File: config.mk
export PLATFORM = ihp-sg13g2
export DESIGN_NAME = timer_display_flat
export DESIGN_NICKNAME = d
export VERILOG_FILES = /design/src/rtl/timer_display_if.sv /design/src/rtl/timer_display.sv /design/src/flat_wrapper.sv
export SDC_FILE = /design/constraint.sdc
export NUM_CORES = 1
export LEC_CHECK = 0
export ABC_AREA = 1
export BUFFER_PORTS_ARGS = -buffer_cell sg13g2_buf_2
export CELL_PAD_IN_SITES_DETAIL_PLACEMENT = 0
export CELL_PAD_IN_SITES_GLOBAL_PLACEMENT = 1
export CORE_UTILIZATION = 30
export DETAILED_ROUTE_END_ITERATION = 10
export HOLD_SLACK_MARGIN = 0.15
export PLACE_DENSITY_LB_ADDON = 0.1
export SYNTH_ARGS = -nofsm -noshare
export SYNTH_HDL_FRONTEND = slang
export SYNTH_SLANG_ARGS = --single-unit
File: constraint.sdc
create_clock -name clk -period 2.7 [get_ports clk]
set_clock_uncertainty 0.05 [all_clocks]
set_input_delay 0.27 -clock clk [delete_from_list [all_inputs] [get_ports clk]]
set_output_delay 0.27 -clock clk [all_outputs]
set_load 0.02 [all_outputs]
File: src/rtl/timer_display_if.sv
// Timer-to-display signal bundle: timer count/status in, multiplexed 7-segment drive out.
interface timer_display_if #(
  parameter int WIDTH = 16
);
  logic [WIDTH-1:0] sec;
  logic [WIDTH-1:0] min;
  logic [WIDTH-1:0] hour;
  logic             alarm;
  logic             buzy_n;
  logic [6:0]       seg;
  logic [5:0]       an;
  logic             dp;
  logic             ovf;

  modport master (
    output sec, min, hour, alarm, buzy_n,
    input  seg, an, dp, ovf
  );

  modport slave (
    input  sec, min, hour, alarm, buzy_n,
    output seg, an, dp, ovf
  );
endinterface

File: src/rtl/timer_display.sv
// Display reader for the timer: per-frame snapshot, sequential binary-to-BCD by
// repeated subtraction, 6-digit scan with alarm blink.
module timer_display #(
  parameter int WIDTH        = 16,
  parameter int SCAN_DIV     = 1000,
  parameter int BLINK_FRAMES = 16
) (
  input  logic           clk,
  input  logic           rst,
  timer_display_if.slave bus
);
  localparam int PW = (SCAN_DIV > 1) ? $clog2(SCAN_DIV) : 1;

  localparam logic [1:0] S_IDLE = 2'd0;
  localparam logic [1:0] S_LOAD = 2'd1;
  localparam logic [1:0] S_CONV = 2'd2;
  localparam logic [1:0] S_DONE = 2'd3;

  logic [PW-1:0]    r_pre;
  logic [2:0]       r_dig;
  logic             w_tick;
  logic [1:0]       r_state;
  logic             r_req;
  logic [WIDTH-1:0] w_field [3];
  logic [6:0]       w_clamp [3];
  logic [2:0]       w_big;
  logic [6:0]       r_snap [3];
  logic [6:0]       r_rem;
  logic [3:0]       r_tens;
  logic [1:0]       r_ptr;
  logic [3:0]       r_cdig [6];
  logic [3:0]       r_disp [6];
  logic             r_ovf_next;
  logic             r_ovf;
  logic             r_latch;
  logic             r_phase_on;
  logic             r_blink_sync;
  logic [15:0]      r_blink_cnt;
  logic             r_buzy_prev;
  logic             w_buzy_fall;
  logic             w_blank;
  logic [6:0]       r_seg;
  logic [5:0]       r_an;
  logic             r_dp;

  function automatic logic [6:0] seg7(input logic [3:0] d);
    case (d)
      4'd0:    seg7 = 7'h3F;
      4'd1:    seg7 = 7'h06;
      4'd2:    seg7 = 7'h5B;
      4'd3:    seg7 = 7'h4F;
      4'd4:    seg7 = 7'h66;
      4'd5:    seg7 = 7'h6D;
      4'd6:    seg7 = 7'h7D;
      4'd7:    seg7 = 7'h07;
      4'd8:    seg7 = 7'h7F;
      4'd9:    seg7 = 7'h6F;
      default: seg7 = 7'h00;
    endcase
  endfunction

  assign w_field[0] = bus.sec;
  assign w_field[1] = bus.min;
  assign w_field[2] = bus.hour;

  genvar gi;
  generate
    for (gi = 0; gi < 3; gi++) begin : g_clamp
      assign w_big[gi]   = w_field[gi] > WIDTH'(99);
      assign w_clamp[gi] = w_big[gi] ? 7'd99 : w_field[gi][6:0];
    end
  endgenerate

  assign w_tick      = (r_pre == PW'(SCAN_DIV - 1)) && (r_dig == 3'd5);
  assign w_buzy_fall = r_buzy_prev && !bus.buzy_n;
  assign w_blank     = r_latch && !r_phase_on;

  always_ff @(posedge clk or posedge rst) begin
    if (rst) begin
      r_pre <= '0;
      r_dig <= 3'd0;
    end else if (r_pre == PW'(SCAN_DIV - 1)) begin
      r_pre <= '0;
      r_dig <= (r_dig == 3'd5) ? 3'd0 : r_dig + 3'd1;
    end else begin
      r_pre <= r_pre + PW'(1);
    end
  end

  // Conversion: one field at a time; digits only become visible together at DONE.
  always_ff @(posedge clk or posedge rst) begin
    if (rst) begin
      r_state    <= S_IDLE;
      r_req      <= 1'b1;
      r_rem      <= 7'd0;
      r_tens     <= 4'd0;
      r_ptr      <= 2'd0;
      r_ovf_next <= 1'b0;
      r_ovf      <= 1'b0;
      for (int i = 0; i < 3; i++) r_snap[i] <= 7'd0;
      for (int i = 0; i < 6; i++) begin
        r_cdig[i] <= 4'd0;
        r_disp[i] <= 4'd0;
      end
    end else begin
      case (r_state)
        S_IDLE: begin
          if (r_req) begin
            r_state <= S_LOAD;
            r_req   <= 1'b0;
          end else if (w_tick) begin
            r_req <= 1'b1;
          end
        end
        S_LOAD: begin
          for (int i = 0; i < 3; i++) r_snap[i] <= w_clamp[i];
          r_ovf_next <= |w_big;
          r_rem      <= w_clamp[0];
          r_tens     <= 4'd0;
          r_ptr      <= 2'd0;
          r_state    <= S_CONV;
        end
        S_CONV: begin
          if (r_rem >= 7'd10) begin
            r_rem  <= r_rem - 7'd10;
            r_tens <= r_tens + 4'd1;
          end else begin
            r_cdig[{r_ptr, 1'b0}] <= r_rem[3:0];
            r_cdig[{r_ptr, 1'b1}] <= r_tens;
            r_tens <= 4'd0;
            if (r_ptr == 2'd2) begin
              r_state <= S_DONE;
            end else begin
              r_ptr <= r_ptr + 2'd1;
              r_rem <= r_snap[r_ptr + 2'd1];
            end
          end
        end
        S_DONE: begin
          for (int i = 0; i < 6; i++) r_disp[i] <= r_cdig[i];
          r_ovf   <= r_ovf_next;
          r_state <= S_IDLE;
        end
        default: r_state <= S_IDLE;
      endcase
    end
  end

  // The partial frame in which the alarm latches is not counted toward the first off period.
  always_ff @(posedge clk or posedge rst) begin
    if (rst) begin
      r_latch      <= 1'b0;
      r_phase_on   <= 1'b1;
      r_blink_sync <= 1'b0;
      r_blink_cnt  <= 16'd0;
      r_buzy_prev  <= 1'b1;
    end else begin
      r_buzy_prev <= bus.buzy_n;
      if (!r_latch) begin
        if (bus.alarm) begin
          r_latch      <= 1'b1;
          r_phase_on   <= 1'b0;
          r_blink_sync <= 1'b0;
          r_blink_cnt  <= 16'd0;
        end
      end else if (w_buzy_fall && !bus.alarm) begin
        r_latch    <= 1'b0;
        r_phase_on <= 1'b1;
      end else if (w_tick) begin
        if (!r_blink_sync) begin
          r_blink_sync <= 1'b1;
        end else if (r_blink_cnt == 16'(BLINK_FRAMES - 1)) begin
          r_blink_cnt <= 16'd0;
          r_phase_on  <= ~r_phase_on;
        end else begin
          r_blink_cnt <= r_blink_cnt + 16'd1;
        end
      end
    end
  end

  always_ff @(posedge clk or posedge rst) begin
    if (rst) begin
      r_seg <= 7'd0;
      r_an  <= 6'd0;
      r_dp  <= 1'b0;
    end else begin
      r_seg <= w_blank ? 7'd0 : seg7(r_disp[r_dig]);
      r_an  <= w_blank ? 6'd0 : (6'd1 << r_dig);
      r_dp  <= !w_blank && !bus.buzy_n && ((r_dig == 3'd2) || (r_dig == 3'd4));
    end
  end

  assign bus.seg = r_seg;
  assign bus.an  = r_an;
  assign bus.dp  = r_dp;
  assign bus.ovf = r_ovf;
endmodule
File: src/flat_wrapper.sv
// flat-port wrapper written by rule: the top's interface ports become plain ports
module timer_display_flat 
#(
  parameter int WIDTH        = 16,
  parameter int SCAN_DIV     = 1000,
  parameter int BLINK_FRAMES = 16
)
  (clk, rst, bus_sec, bus_min, bus_hour, bus_alarm, bus_buzy_n, bus_seg, bus_an, bus_dp, bus_ovf);
  timer_display_if #(.WIDTH(WIDTH)) bus_i ();
  input  logic clk;
  input  logic rst;
  input wire logic [$bits(bus_i.sec)-1:0] bus_sec;
  input wire logic [$bits(bus_i.min)-1:0] bus_min;
  input wire logic [$bits(bus_i.hour)-1:0] bus_hour;
  input wire logic [$bits(bus_i.alarm)-1:0] bus_alarm;
  input wire logic [$bits(bus_i.buzy_n)-1:0] bus_buzy_n;
  output wire logic [$bits(bus_i.seg)-1:0] bus_seg;
  output wire logic [$bits(bus_i.an)-1:0] bus_an;
  output wire logic [$bits(bus_i.dp)-1:0] bus_dp;
  output wire logic [$bits(bus_i.ovf)-1:0] bus_ovf;
  assign bus_i.sec = bus_sec;
  assign bus_i.min = bus_min;
  assign bus_i.hour = bus_hour;
  assign bus_i.alarm = bus_alarm;
  assign bus_i.buzy_n = bus_buzy_n;
  assign bus_seg = bus_i.seg;
  assign bus_an = bus_i.an;
  assign bus_dp = bus_i.dp;
  assign bus_ovf = bus_i.ovf;
  timer_display #(.WIDTH(WIDTH), .SCAN_DIV(SCAN_DIV), .BLINK_FRAMES(BLINK_FRAMES)) u_core (.clk(clk), .rst(rst), .bus(bus_i));
endmodule
; ---- After elaboration in Yosys (flattened, before gate mapping)
; Memory sizes are Yosys's and may differ from the RTL's.
; Index checks and enable logic that the tools add are counted.
[totals]
ff_bits = 134
latchBits = 0
ram_bits = 0
mem_bits_ro = 112
input_bits = 52
output_inout_bits = 15
elab_cells = 151
mem_count = 1
[op_classes]
n_addsub = 6
multipliers = 0
div_mod_pow = 0
magnitude_cmp = 10
n_eq_ne = 20
shifts = 1
mux = 51
bitwise = 6
n_reduce_logical = 24
[memory_table]
columns = name, words, word_bits, rd, rd_ports_with_merged_regs, write_ports, line
row1 = (name not given), 16, 7, 1, 0, 0, timer_display.sv:47  ; case (d)
[ops]
columns = operator, count
row1 = two-way mux 16 bit, 6
row2 = two-way mux 7 bit, 8
row3 = bitwise mux 24 bit, 2
row4 = greater-than comparator 16 x 7 -> 1 bit (second input constant), 3
row5 = demux 4 bit (select 3 bit), 2
row6 = two-way mux 4 bit, 5
row7 = adder 16 x 1 -> 16 bit (second input constant), 1
row8 = == test 16 x 4 -> 1 bit (second input constant), 1
row9 = binary-select mux 7 bit (select 2 bit), 1
row10 = two-way mux 1 bit, 14
row11 = one-hot mux 7 bit (2 select lines), 1
row12 = binary-select mux 4 bit (select 3 bit), 1
row13 = >= comparator 4 bit (second input constant), 3
row14 = NOT 3 -> 4 bit, 3
row15 = adder 10 x 1 -> 10 bit (second input constant), 1
row16 = == test 10 bit (second input constant), 1
row17 = two-way mux 10 bit, 1
row18 = two-way mux 2 bit, 5
row19 = AND reduction 3 bit, 3
row20 = logical AND 1 bit, 8
row21 = < comparator 4 x 1 -> 1 bit (second input constant), 2
row22 = inequality test 2 bit (second input constant), 4
row23 = one-hot mux 2 bit (4 select lines), 1
row24 = one-hot mux 4 bit (2 select lines), 1
row25 = 26 further kinds, 40

; ---- Logic depth before layout (Yosys ltp)
; Gate-level depths: netlist of the first run.
[depth]
word_depth = 8
ltp_mapped = 14
depth_no_buf = 12

; ---- Worst setup path after synthesis of the first run
; No wires, ideal clock.
[synth_path]
path_kind = register to register
start = register u_core.r_dig[0]
end = register u_core.r_blink_cnt[11]
setup_ns = 0.116
t_arrival_ns = 1.189
t_required_ns = 2.534
path_slack_ns = 1.345
stages_incl_launch_ff = 14
n_path_buf = 2
synth_period_minus_slack_ns = 1.355
cell_sequence = dfrbpq_1 buf_8 inv_4 nor2_2 inv_4 nor2_2 nand3_1 nand2_1 nand3_1 buf_4 nor2_2 nand2_2 a21oi_1 and2_1
[synth_between]
elab_chain_len = 4
[synth_lines]
columns = element, line
row1 = "start, declared", timer_display.sv:20  ; logic [2:0] r_dig;
row2 = "start signal, assigned", timer_display.sv:84  ; r_dig <= (r_dig == 3'd5) ? 3'd0 : r_dig + 3'd1;
row3 = == test 3 bit, timer_display.sv:74  ; assign w_tick = (r_pre == PW'(SCAN_DIV - 1)) && (r_dig == 3'd5);
row4 = logical AND 1 bit, timer_display.sv:74
row5 = inequality test 2 x 1 -> 1 bit (no source line), n/a
row6 = AND reduction 4 bit (no source line), n/a
row7 = "end signal, assigned", timer_display.sv:176  ; r_blink_cnt <= r_blink_cnt + 16'd1;
row8 = "end, declared", timer_display.sv:38  ; logic [15:0] r_blink_cnt;
; No other way between the ends.
; A chain may end at the register's enable or synchronous reset.

; ---- Worst setup path in the final report of the first run
[layout_path]
start = register u_core.r_dig[0]
end = register u_core.r_blink_cnt[8]
; The elaborated chain is that of the path after synthesis.

==> qor.yml, run 1 <==
logic_synthesis:
  netlist.area_leader.share_pct: 57.61
  synth.distinct_cells: 31
  yosysWarningCount: 1
  postSynthCellCount: 703
  ys_seq_area_share_pct: 57.61
  syn_avg_cell_area_um2: 16.21
  syn-cell-area_um2: 11400
  synth_area_leaders: "dfrbpq_1 (58%), nand2_1 (6.8%), nor2_1 (5.2%)"
  synth_top_area_cell: "dfrbpq_1"
  yosysMostFrequentCell: "dfrbpq_1"
  synth-seq-cells: 134
  synth_flop_cell: "dfrbpq_1"
  netlist_top_cells_count: "dfrbpq_1 (134), nand2_1 (106), inv_1 (95), nor2_1 (81), o21ai_1 (60)"
  synth_nets: 755
setup_path:
  worstPathRequired_ns: 2.89
  path_class: "reg -> reg"
  path_buf_inv: 3
  start_kind: "register"
  crit_slowest_cell: "nand3_1"
  cp.arrival_ns: 2.07
  crit_fanout: 8
  critPathCapture: "u_core.r_blink_cnt[8]"
  reg2reg_from: "u_core.r_dig[0]"
  crit_cells: 11
  critPathMostFrequentCell: "nor2_2"
  crit_chain: "inv_4, nor2_2, inv_4, nor2_2, nand3_1, nand2_1, nand3_1, nor2_2, buf_1, nand4_1, a21oi_1"
  rr_endpoint: "u_core.r_blink_cnt[8]"
  crit_start: "u_core.r_dig[0]"
  timing.reg2reg.setup_slack_ns: 0.82
  cpPeakStageDelay_ns: 0.31
  path_delay_family: "simple AND/OR/NAND/NOR gates"
  rr_worst_depth: 11
  worstSetupEndpointType: "register"
detailed_routing:
  drtIter0Drc: 190
  drc_errors: 0
  postRouteAntennaNets: 0
  vias_per_cell: 5.721
  vias: 5012
  wl_per_cell_um: 24.43
  drt-total-wl_mm: 21.40
  first_pass_iters: 4
die:
  core_area_um2: 37480
  die_w_um: 229.9
  fp.dieArea_um2: 52860
  initial_core_util_pct: 30.41
  tap_cells: 0
  design.portCount: 67
  rows: 51
  fp.dieH_um: 229.9
sta:
  relSlewSlack_pct: 83.08
  rsz0062_at_grt: "false"
  tns_ns: 0
  slew_viol_final: 0
  drv_fanout: 1
  setup_violations: 0
  post-route-period-util_pct: 69.76
  timing.fmax_mhz: 530.9
  layout_setup_ws_ns: 0.8165
  worst_slew_pin_slew_ns: 0.4242
  hold_viol: 0
  fin_crit_ns: 1.883
place:
  io_buffers: 66
  post-dp-hpwl_mm: 16.43
  place_area_um2: 12150
  gp_congestion: 0.5424
  dp_cells: 795
  dp_slack_ns: 0.7921
outcome:
  status: "complete, but fails checks"
  failed_checks: "fanout limit"
global_route:
  grt_pass1_wl_mm: 34.06
  grt.total_usage_pct: 5.568
  antenna_found_initial: 0
  grt_max_degree: 17
  grt_pass1_vias: 5483
  overflow: 0
power_and_ir_drop:
  p_leak_nw: 1544
  peakVddDrop_mv: 8.529
  powerDensity_nw_per_um2: 505.0
finish:
  nFillCells: 2383
  fin_area_um2: 14110
  stdcell_count: 876
  finalNetCount: 924
  drive_gt1_share_pct: 14.73
  area_growth_pct: 23.80
  n_antenna_cell: 0
clock_tree:
  clk_latency_ns: 0.37
  tritoncts: "built"
  clockRootBuffer: "buf_8"
  clk_pin_slew_worst_paths_ns: 0.03
  cts_max_level: 5
  clockBufferDepth: 3
  numClockSinks: 134
  cts_buffers: 49
worst_hold_path:
  min_path_type: "in -> reg"
run:
  maxCapViolCount: 0
[metal layers]
| metal | GRT usage (%) | wire length (µm) | vias to the layer above |
|---|---|---|---|
| Metal1 | - | - | 2769 |
| Metal4 | 0 | 49 | 0 |
| Metal5 | 0 | 0 | - |
| Metal2 | 13.04 | 11370 | 2222 |
| Metal3 | 9.545 | 9981 | 21 |
[report_power, final]
| part | switching, mW | total (mW) | internal (mW) |
|---|---|---|---|
| logic | 0.667 | 1.09 | 0.427 |
| clock network | 0.721 | 2.48 | 1.76 |
| registers | 0.179 | 3.55 | 3.37 |
| total | 1.57 | 7.13 | 5.56 |
[area by class of cell]
class / instances / area (µm²) / area share (%)
clock inverters: 6 / 32.66 / 0.2315
multi-input cells: 451 / 4102 / 29.08
flip-flops and latches: 134 / 6565 / 46.53
repair buffers: 139 / 1364 / 9.671
clock buffers: 49 / 1504 / 10.66
inverters: 97 / 540.7 / 3.832
[cell usage in the layout (no fill, tap or decap), drive strengths merged, types with 3 or more instances in the layout]
master / synthesis / layout
nand3: 27 / 27
nor4: 8 / 8
nor2: 86 / 86
a22oi: 15 / 15
inv: 97 / 103
a21o: 7 / 7
nor3: 29 / 29
xnor2: 5 / 5
buf: 21 / 162
nand2: 108 / 108
o21ai: 60 / 60
dfrbpq: 134 / 134
nand4: 7 / 7
and3: 4 / 4
a21oi: 54 / 54
nand2b: 4 / 4
nand3b: 3 / 3
mux2: 17 / 17
dlygate4sd3: 0 / 26
nor2b: 13 / 13
[metrics by stage]
step           power, mW  hold slack, ns  util (%)
4_1_cts            7.196          0.1606     37.65
2_1_floorplan      4.303          0.1960         -
5_1_grt            7.476          0.1764     37.65
3_3_place_gp       4.655          0.2069     32.41
6_report           7.125          0.1725     37.65
3_5_place_dp       4.663          0.2092     32.41
[worst min path at each step]
stage                          startpoint                 to  slack [ns]  depth (start not counted)
after floorplan           u_core.r_pre[0]    u_core.r_pre[0]        0.20                          1
after global placement    u_core.r_pre[0]    u_core.r_pre[0]        0.21                          1
after detailed placement  u_core.r_pre[0]    u_core.r_pre[0]        0.21                          1
after CTS                      bus_sec[9]  u_core.r_snap[20]        0.16                          4
after global routing           bus_sec[6]  u_core.r_snap[20]        0.18                          4
final                          bus_sec[9]  u_core.r_snap[20]        0.17                          4
[kinds of logic (layout without fill, tap and decap cells)]
family	after synthesis	count (layout)	synth area share, %
flip-flops	134	134	57.61
AND/OR/NAND/NOR	290	290	20.94
AO/OA/AOI/OAI	138	138	11.59
buffers and inverters	118	291	6.401
multiplexers	17	17	2.707
XOR/XNOR	6	6	0.7642
[worst min-delay path, delay by kind of cell]
kind / cells / cell delay [ns]
AND/OR/NAND/NOR: 2 / 0.11
multiplexers: 1 / 0.10
buffers and inverters: 1 / 0.05
[flip-flops by register name (all words and copies together) (netlist names), 4 cells and up]
register and count:
u_core.r_cdig 24, u_core.r_disp 24, u_core.r_snap 21, u_core.r_blink_cnt 16, u_core.r_pre 10, u_core.bus.seg 7, u_core.r_rem 7, u_core.bus.an 6
u_core.r_tens 4
[timing repair]
item | in CTS | in global routing
gates resized for setup | 0 | 0
hold endpoints to repair | 27 | 0
setup buffers | 0 | 0
hold buffers | 26 | 0
(Power assumes the default switching activity.)
==> run 2: changes to the inputs <==
==> constraint.sdc (replaced) <==
create_clock -name clk -period 1.65 [get_ports clk]
set_clock_uncertainty 0.05 [all_clocks]
set_input_delay 0.165 -clock clk [delete_from_list [all_inputs] [get_ports clk]]
set_output_delay 0.165 -clock clk [all_outputs]
set_load 0.02 [all_outputs]
==> run 2 against run 1 <==
  * The run still ends with fanout limit unresolved
  * Sequential share of layout area fell by 1.6 points
  * Die area did not move
  * Register-to-register slack lost 0.65 ns
  * Global-route usage up 0.11 points
  * Cell count rose by 4.7%
  * Critical path depth down 3
  * Cell area increased by 3.5%
  * Clock-buffer cell count unchanged
  * Wire length grew 3.0%
  * Combinational power grew 71%
  * Critical path type is now in -> reg
  * Critical endpoint is now u_core.r_ovf_next
  * Largest power group unchanged
==> qor.yml, run 2 (synthesis gave the netlist of run 1 again) <==
outcome:
  status: "complete, but fails checks"
  failed_checks: "fanout limit"
finish:
  fin_area_um2: 14610  # +3.5%
  multi_input_area_um2: 4128  # +0.62%
  layout_commonest_cell: "dfrbpq_1"
  n_antenna_cell: 0  # unchanged
  nFillCells: 2349  # -1.4%
  utilization_pct: 38.97  # +1.3 points
  drive_gt1_share_pct: 15.92  # +1.2 points
  ff_latch_area_um2: 6566  # about the same
  finalNetCount: 965  # +4.4%
  final_cell_mix: "dfrbpq_1 (133), nand2_1 (106), inv_1 (99), nor2_1 (81), buf_2 (74)"
  stdcell_count: 917  # +4.7%
  reg_top3: "u_core.r_cdig x24, u_core.r_disp x24, u_core.r_snap x21"
  area_growth_pct: 28.16
sta:
  post-route-period-util_pct: 93.82
  timing.fmax_mhz: 646.0
  holdWs_ns: 0.1164  # -0.05612 ns
  hold_viol: 0  # unchanged
  relSlewSlack_pct: 86.59  # +3.5 points
  rsz0062_at_grt: "false"
  drv_fanout: 1  # unchanged
  slew_viol_final: 0  # unchanged
  tns_ns: 0  # unchanged
  setup_violations: 0  # unchanged
  worst_slew_pin_slew_ns: 0.3364  # -0.08789 ns
  fin_crit_ns: 1.548
setup_path:
  worstSetupEndpointType: "register"
  crit_fanout: 2  # -6
  path_delay_family: "buffers and inverters"
  rr_worst_depth: 13  # +2
  cp.arrival_ns: 1.74  # -0.33 ns
  path_buf_inv: 4  # +1
  reg2reg_from: "u_core.r_dig[0]"
  timing.reg2reg.setup_slack_ns: 0.17  # -0.65 ns
  crit_slowest_cell: "dlygate4sd3_1"
  critPathMostFrequentCell: "dlygate4sd3_1"
  path_class: "in -> reg"
  crit_chain: "dlygate4sd3_1, buf_2, nor2_1, dlygate4sd3_1, nand3_1, dlygate4sd3_1, nor4_2, a21oi_1"
  worstPathRequired_ns: 1.85  # -1.04 ns
  cpPeakStageDelay_ns: 0.44  # +0.13 ns
  rr_endpoint: "u_core.r_blink_cnt[8]"
  start_kind: "input port"
place:
  dp_cells: 817  # +2.8%
  io_buffers: 66  # unchanged
  post-dp-hpwl_mm: 16.53  # +0.66%
  place_area_um2: 12330  # +1.5%
  gp_congestion: 0.5368  # -1.0%
detailed_routing:
  wl_metal2_mm: 11.84  # +4.1%
  wl_per_cell_um: 24.04  # -1.6%
  routed-wl-metal3_mm: 10.10  # +1.1%
  vias_per_cell: 5.684  # -0.66%
  postRouteAntennaNets: 0  # unchanged
  metal4WireLength_um: 116  # +140%
  drt-total-wl_mm: 22.05  # +3.0%
  vias: 5212  # +4.0%
  first_pass_iters: 6  # +2
  drtIter0Drc: 161  # -15%
  drc_errors: 0  # unchanged
worst_hold_path:
  hold_path.startpoint: "bus_min[7]"
  hold_end: "u_core.r_ovf_next"
  whs_path_depth: 6  # +2
  min_path_type: "in -> reg"
clock_tree:
  clk_latency_ns: 0.37  # about the same
  tritoncts: "built"
  numClockSinks: 134  # unchanged
  cts_buffers: 49  # unchanged
  clockRootBuffer: "buf_8"
  clockBufferDepth: 3  # unchanged
  cts_max_level: 5  # unchanged
  clk_pin_slew_worst_paths_ns: 0.03  # about the same
global_route:
  grt_pass1_wl_mm: 35.11  # +3.1%
  grt_max_degree: 17  # unchanged
  grt_pass1_vias: 5597  # +2.1%
  antenna_found_initial: 0  # unchanged
  overflow: 0  # unchanged
  grt.total_usage_pct: 5.676  # +0.11 points
die:
  rows: 51  # unchanged
  fp.dieH_um: 229.9  # unchanged
  initial_core_util_pct: 30.41  # unchanged
  core_area_um2: 37480  # unchanged
  design.portCount: 67  # unchanged
  die_w_um: 229.9  # unchanged
  fp.dieArea_um2: 52860  # unchanged
  tap_cells: 0  # unchanged
power_and_ir_drop:
  peakVddDrop_mv: 14.19  # +66%
  powerDensity_nw_per_um2: 802.3  # +59%
  p_leak_nw: 1519  # -1.6%
run:
  maxCapViolCount: 0  # unchanged
run 2: cell types whose count changed in the layout (fill, tap and decap cells not counted), sizes merged:
cell         before  now
buf             162  189
dlygate4sd3      26   40
run 2: area by class of cell:
type,instances,area share (%)
inverters,97,3.714
clock inverters,6,0.2236
repair buffers,180,12.55
flip-flops and latches,134,44.96
clock buffers,49,10.30
multi-input cells,451,28.26
run 2: timing repair:
action / CTS / global route
hold buffers: 37 / 4
gates resized for setup: 0 / 6
setup buffers: 0 / 5
endpoints found under the hold margin: 36 / 1
endpoints found under the setup margin: 0 / 20
run 2: power by group:
| group | switching [mW] | internal (mW) |
|---|---|---|
| Clock | 1.17 | 2.88 |
| Combinational | 1.10 | 0.757 |
| Sequential | 0.298 | 5.52 |
| Total | 2.57 | 9.15 |
run 2: worst min-delay path: stages:
cell      delay (ns)
buf_2           0.05
nor2_1          0.03
o21ai_1         0.05
nand2b_1        0.09
nor4_2          0.05
a21oi_1         0.03
run 2: metal layers:
layer	vias up	GRT usage (%)	part of all wire, %
Metal1	2852	-	-
Metal2	2335	13.63	54
Metal3	25	9.466	46
Metal4	0	0	0.53
Metal5	-	0	0
run 2: worst max-delay path by stage:
stage | start | slack, ns | cells past startpoint | endpoint
2_1_floorplan | rst | 0.06 | 1 | u_core.bus.an[0]
5_1_grt | u_core.r_dig[2] | 0.001 | 10 | u_core.bus.seg[4]
6_report | bus_hour[13] | 0.10 | 8 | u_core.r_ovf_next
4_1_cts | u_core.r_dig[0] | 0.01 | 12 | u_core.r_blink_cnt[8]
3_3_place_gp | u_core.r_dig[1] | 0.05 | 11 | u_core.bus.seg[1]
3_5_place_dp | u_core.r_dig[0] | 0.05 | 12 | u_core.r_blink_cnt[9]
run 2: per-stage QoR:
stage | total power [mW] | setup WS, ns
finish | 11.72 | 0.1019
global route | 12.29 | 0.001102
CTS | 11.81 | 0.01468
detailed placement | 7.676 | 0.04943
global placement | 7.665 | 0.04888
floorplan | 7.041 | 0.05637
==> run 3: changes to the inputs <==
--- a/config.mk
+++ b/config.mk
@@ -9,7 +9,7 @@
 export BUFFER_PORTS_ARGS = -buffer_cell sg13g2_buf_2
 export CELL_PAD_IN_SITES_DETAIL_PLACEMENT = 0
 export CELL_PAD_IN_SITES_GLOBAL_PLACEMENT = 1
-export CORE_UTILIZATION = 30
+export CORE_UTILIZATION = 42
 export DETAILED_ROUTE_END_ITERATION = 10
 export HOLD_SLACK_MARGIN = 0.15
 export PLACE_DENSITY_LB_ADDON = 0.1
==> run 3 against run 2 <==
  * The flow still finishes with violations (fanout limit)
  * Non-clock buffer count fell by 3
  * Clock power barely moved
  * Total power fell by 0.34%
  * Critical endpoint is now u_core.r_blink_cnt[9]
  * Largest cell class unchanged
==> qor.yml, run 3 (synthesis gave the netlist of run 1 again) <==
place:
  io_buffers: 66  # unchanged
  dp_slack_ns: 0.05291  # +0.003479 ns
  gp_congestion: 0.5723  # +6.6%
  post-dp-hpwl_mm: 15.59  # -5.7%
sta:
  tns_ns: 0  # unchanged
  slew_viol_final: 0  # unchanged
  hold_viol: 0  # unchanged
  worst_slew_pin_slew_ns: 0.2941  # -0.04226 ns
  setup_violations: 0  # unchanged
  timing.fmax_mhz: 653.3  # +1.1%
  post-route-period-util_pct: 92.77  # -1.1 points
  layout_setup_ws_ns: 0.1192  # +0.01733 ns
  relSlewSlack_pct: 88.27  # +1.7 points
  fin_crit_ns: 1.531  # -0.01733 ns
  drv_fanout: 1  # unchanged
setup_path:
  path_class: "reg -> reg"
  start_kind: "register"
  cp.arrival_ns: 1.72  # -0.02 ns
  worstSetupEndpointType: "register"
  crit_fanout: 8  # +6
  worstPathRequired_ns: 1.84  # about the same
die:
  design.portCount: 67  # unchanged
  initial_core_util_pct: 42.71  # +12 points
  core_area_um2: 26680  # -29%
  fp.dieH_um: 199.7  # -13%
  rows: 43  # -16%
  fp.dieArea_um2: 39890  # -25%
  die_w_um: 199.7  # -13%
  tap_cells: 0  # unchanged
clock_tree:
  tritoncts: "built"
  cts_max_level: 5  # unchanged
  clk_pin_slew_worst_paths_ns: 0.02  # about the same
  numClockSinks: 134  # unchanged
  clk_latency_ns: 0.37  # about the same
  clockRootBuffer: "buf_8"
  cts_buffers: 49  # unchanged
  clockBufferDepth: 3  # unchanged
finish:
  layout_commonest_cell: "dfrbpq_1"
  reg_top3: "u_core.r_cdig x24, u_core.r_disp x24, u_core.r_snap x21"
  finalNetCount: 962  # -0.31%
  drive_gt1_share_pct: 15.43  # -0.49 points
  area_growth_pct: 28.05  # about the same
  nFillCells: 1472  # -37%
  n_antenna_cell: 0  # unchanged
  final_cell_mix: "dfrbpq_1 (134), nand2_1 (106), inv_1 (99), nor2_1 (79), buf_2 (69)"
detailed_routing:
  vias: 5228  # +0.31%
  drtIter0Drc: 238  # +48%
  vias_per_cell: 5.720  # +0.64%
  drc_errors: 0  # unchanged
  wl_per_cell_um: 23.00  # -4.3%
  postRouteAntennaNets: 0  # unchanged
  drt-total-wl_mm: 21.02  # -4.7%
  first_pass_iters: 4  # -2
global_route:
  grt.total_usage_pct: 7.322  # +1.6 points
  grt_pass1_vias: 5473  # -2.2%
  grt_pass1_wl_mm: 34.00  # -3.2%
  grt_max_degree: 17  # unchanged
  overflow: 0  # unchanged
  antenna_found_initial: 0  # unchanged
power_and_ir_drop:
  powerDensity_nw_per_um2: 800.3  # -0.25%
  peakVddDrop_mv: 12.24  # -14%
  total_power_mw: 11.68  # -0.34%
  p_leak_nw: 858.8  # -43%
worst_hold_path:
  min_path_type: "in -> reg"
outcome:
  failed_checks: "fanout limit"
  status: "complete, but fails checks"
run:
  maxCapViolCount: 0  # unchanged
run 3: cell types whose count changed in the layout (fill, tap and decap cells not counted), sizes merged:
cell / previous run / this run
buf: 189 / 183
dlygate4sd3: 40 / 43
run 3: path summary, 6_finish.rpt:
path | start | to | slack, ns | cells after the start
setup / recovery | u_core.r_dig[0] | u_core.r_blink_cnt[9] | 0.12 | 13
hold / removal | bus_sec[9] | u_core.r_snap[19] | 0.16 | 5
setup reg to reg | u_core.r_dig[0] | u_core.r_blink_cnt[9] | 0.12 | 13
hold reg to reg | u_core.r_pre[0] | u_core.r_pre[0] | 0.22 | 1
max in group asynchronous | rst | u_core.r_cdig[9] | 0.69 | 5
min in group asynchronous | rst | u_core.r_rem[2] | 0.37 | 3
run 3: repair_timing:
action                                  4_1_cts  5_1_grt
setup buffers                                 0        6
hold buffers                                 38        6
endpoints found under the setup margin        0       20
hold endpoints to repair                     36        1
gates resized for setup                       0        8
run 3: per-stage QoR:
step / cells / util [%] / hold WS (ns) / instance area [µm²]
5_1_grt: 914 / 54.69 / 0.1848 / 14590
6_report: 914 / 54.69 / 0.1579 / 14590
3_5_place_dp: 810 / 45.95 / 0.2193 / 12260
2_1_floorplan: 703 / - / 0.1658 / 11400
3_3_place_gp: 810 / 45.95 / 0.2057 / 12260
4_1_cts: 903 / 54.04 / 0.1530 / 14420
run 3: area by class of cell:
cell class / instances / area [µm²] / area share [%]
clock buffers: 49 / 1504 / 10.31
clock inverters: 6 / 32.66 / 0.2238
inverters: 97 / 542.5 / 3.718
flip-flops and latches: 134 / 6565 / 44.98
multi-input cells: 451 / 4142 / 28.39
repair buffers: 177 / 1807 / 12.38
run 3: metal layers:
metal	up-vias	GRT usage, %	wire length (µm)
Metal5	-	0	6
Metal4	2	0	188
Metal3	53	11.69	9183
Metal2	2324	18.25	11640
Metal1	2849	-	-
run 3: power breakdown:
part | internal, mW | total [mW] | switching, mW
sequential | 5.52 | 5.83 | 0.310
combinational | 0.730 | 1.81 | 1.08
clock | 2.88 | 4.04 | 1.16
total | 9.13 | 11.7 | 2.55
run 3: critical path, stage by stage, from the launching register on:
cell	delay, ns
dfrbpq_1	0.20
inv_4	0.04
nor2_2	0.09
inv_4	0.05
nor2_2	0.09
nand3_1	0.11
buf_4	0.10
nand2_1	0.03
nand3_1	0.07
buf_2	0.14
nor2_2	0.16
buf_1	0.11
a21oi_1	0.06
nor3_1	0.08
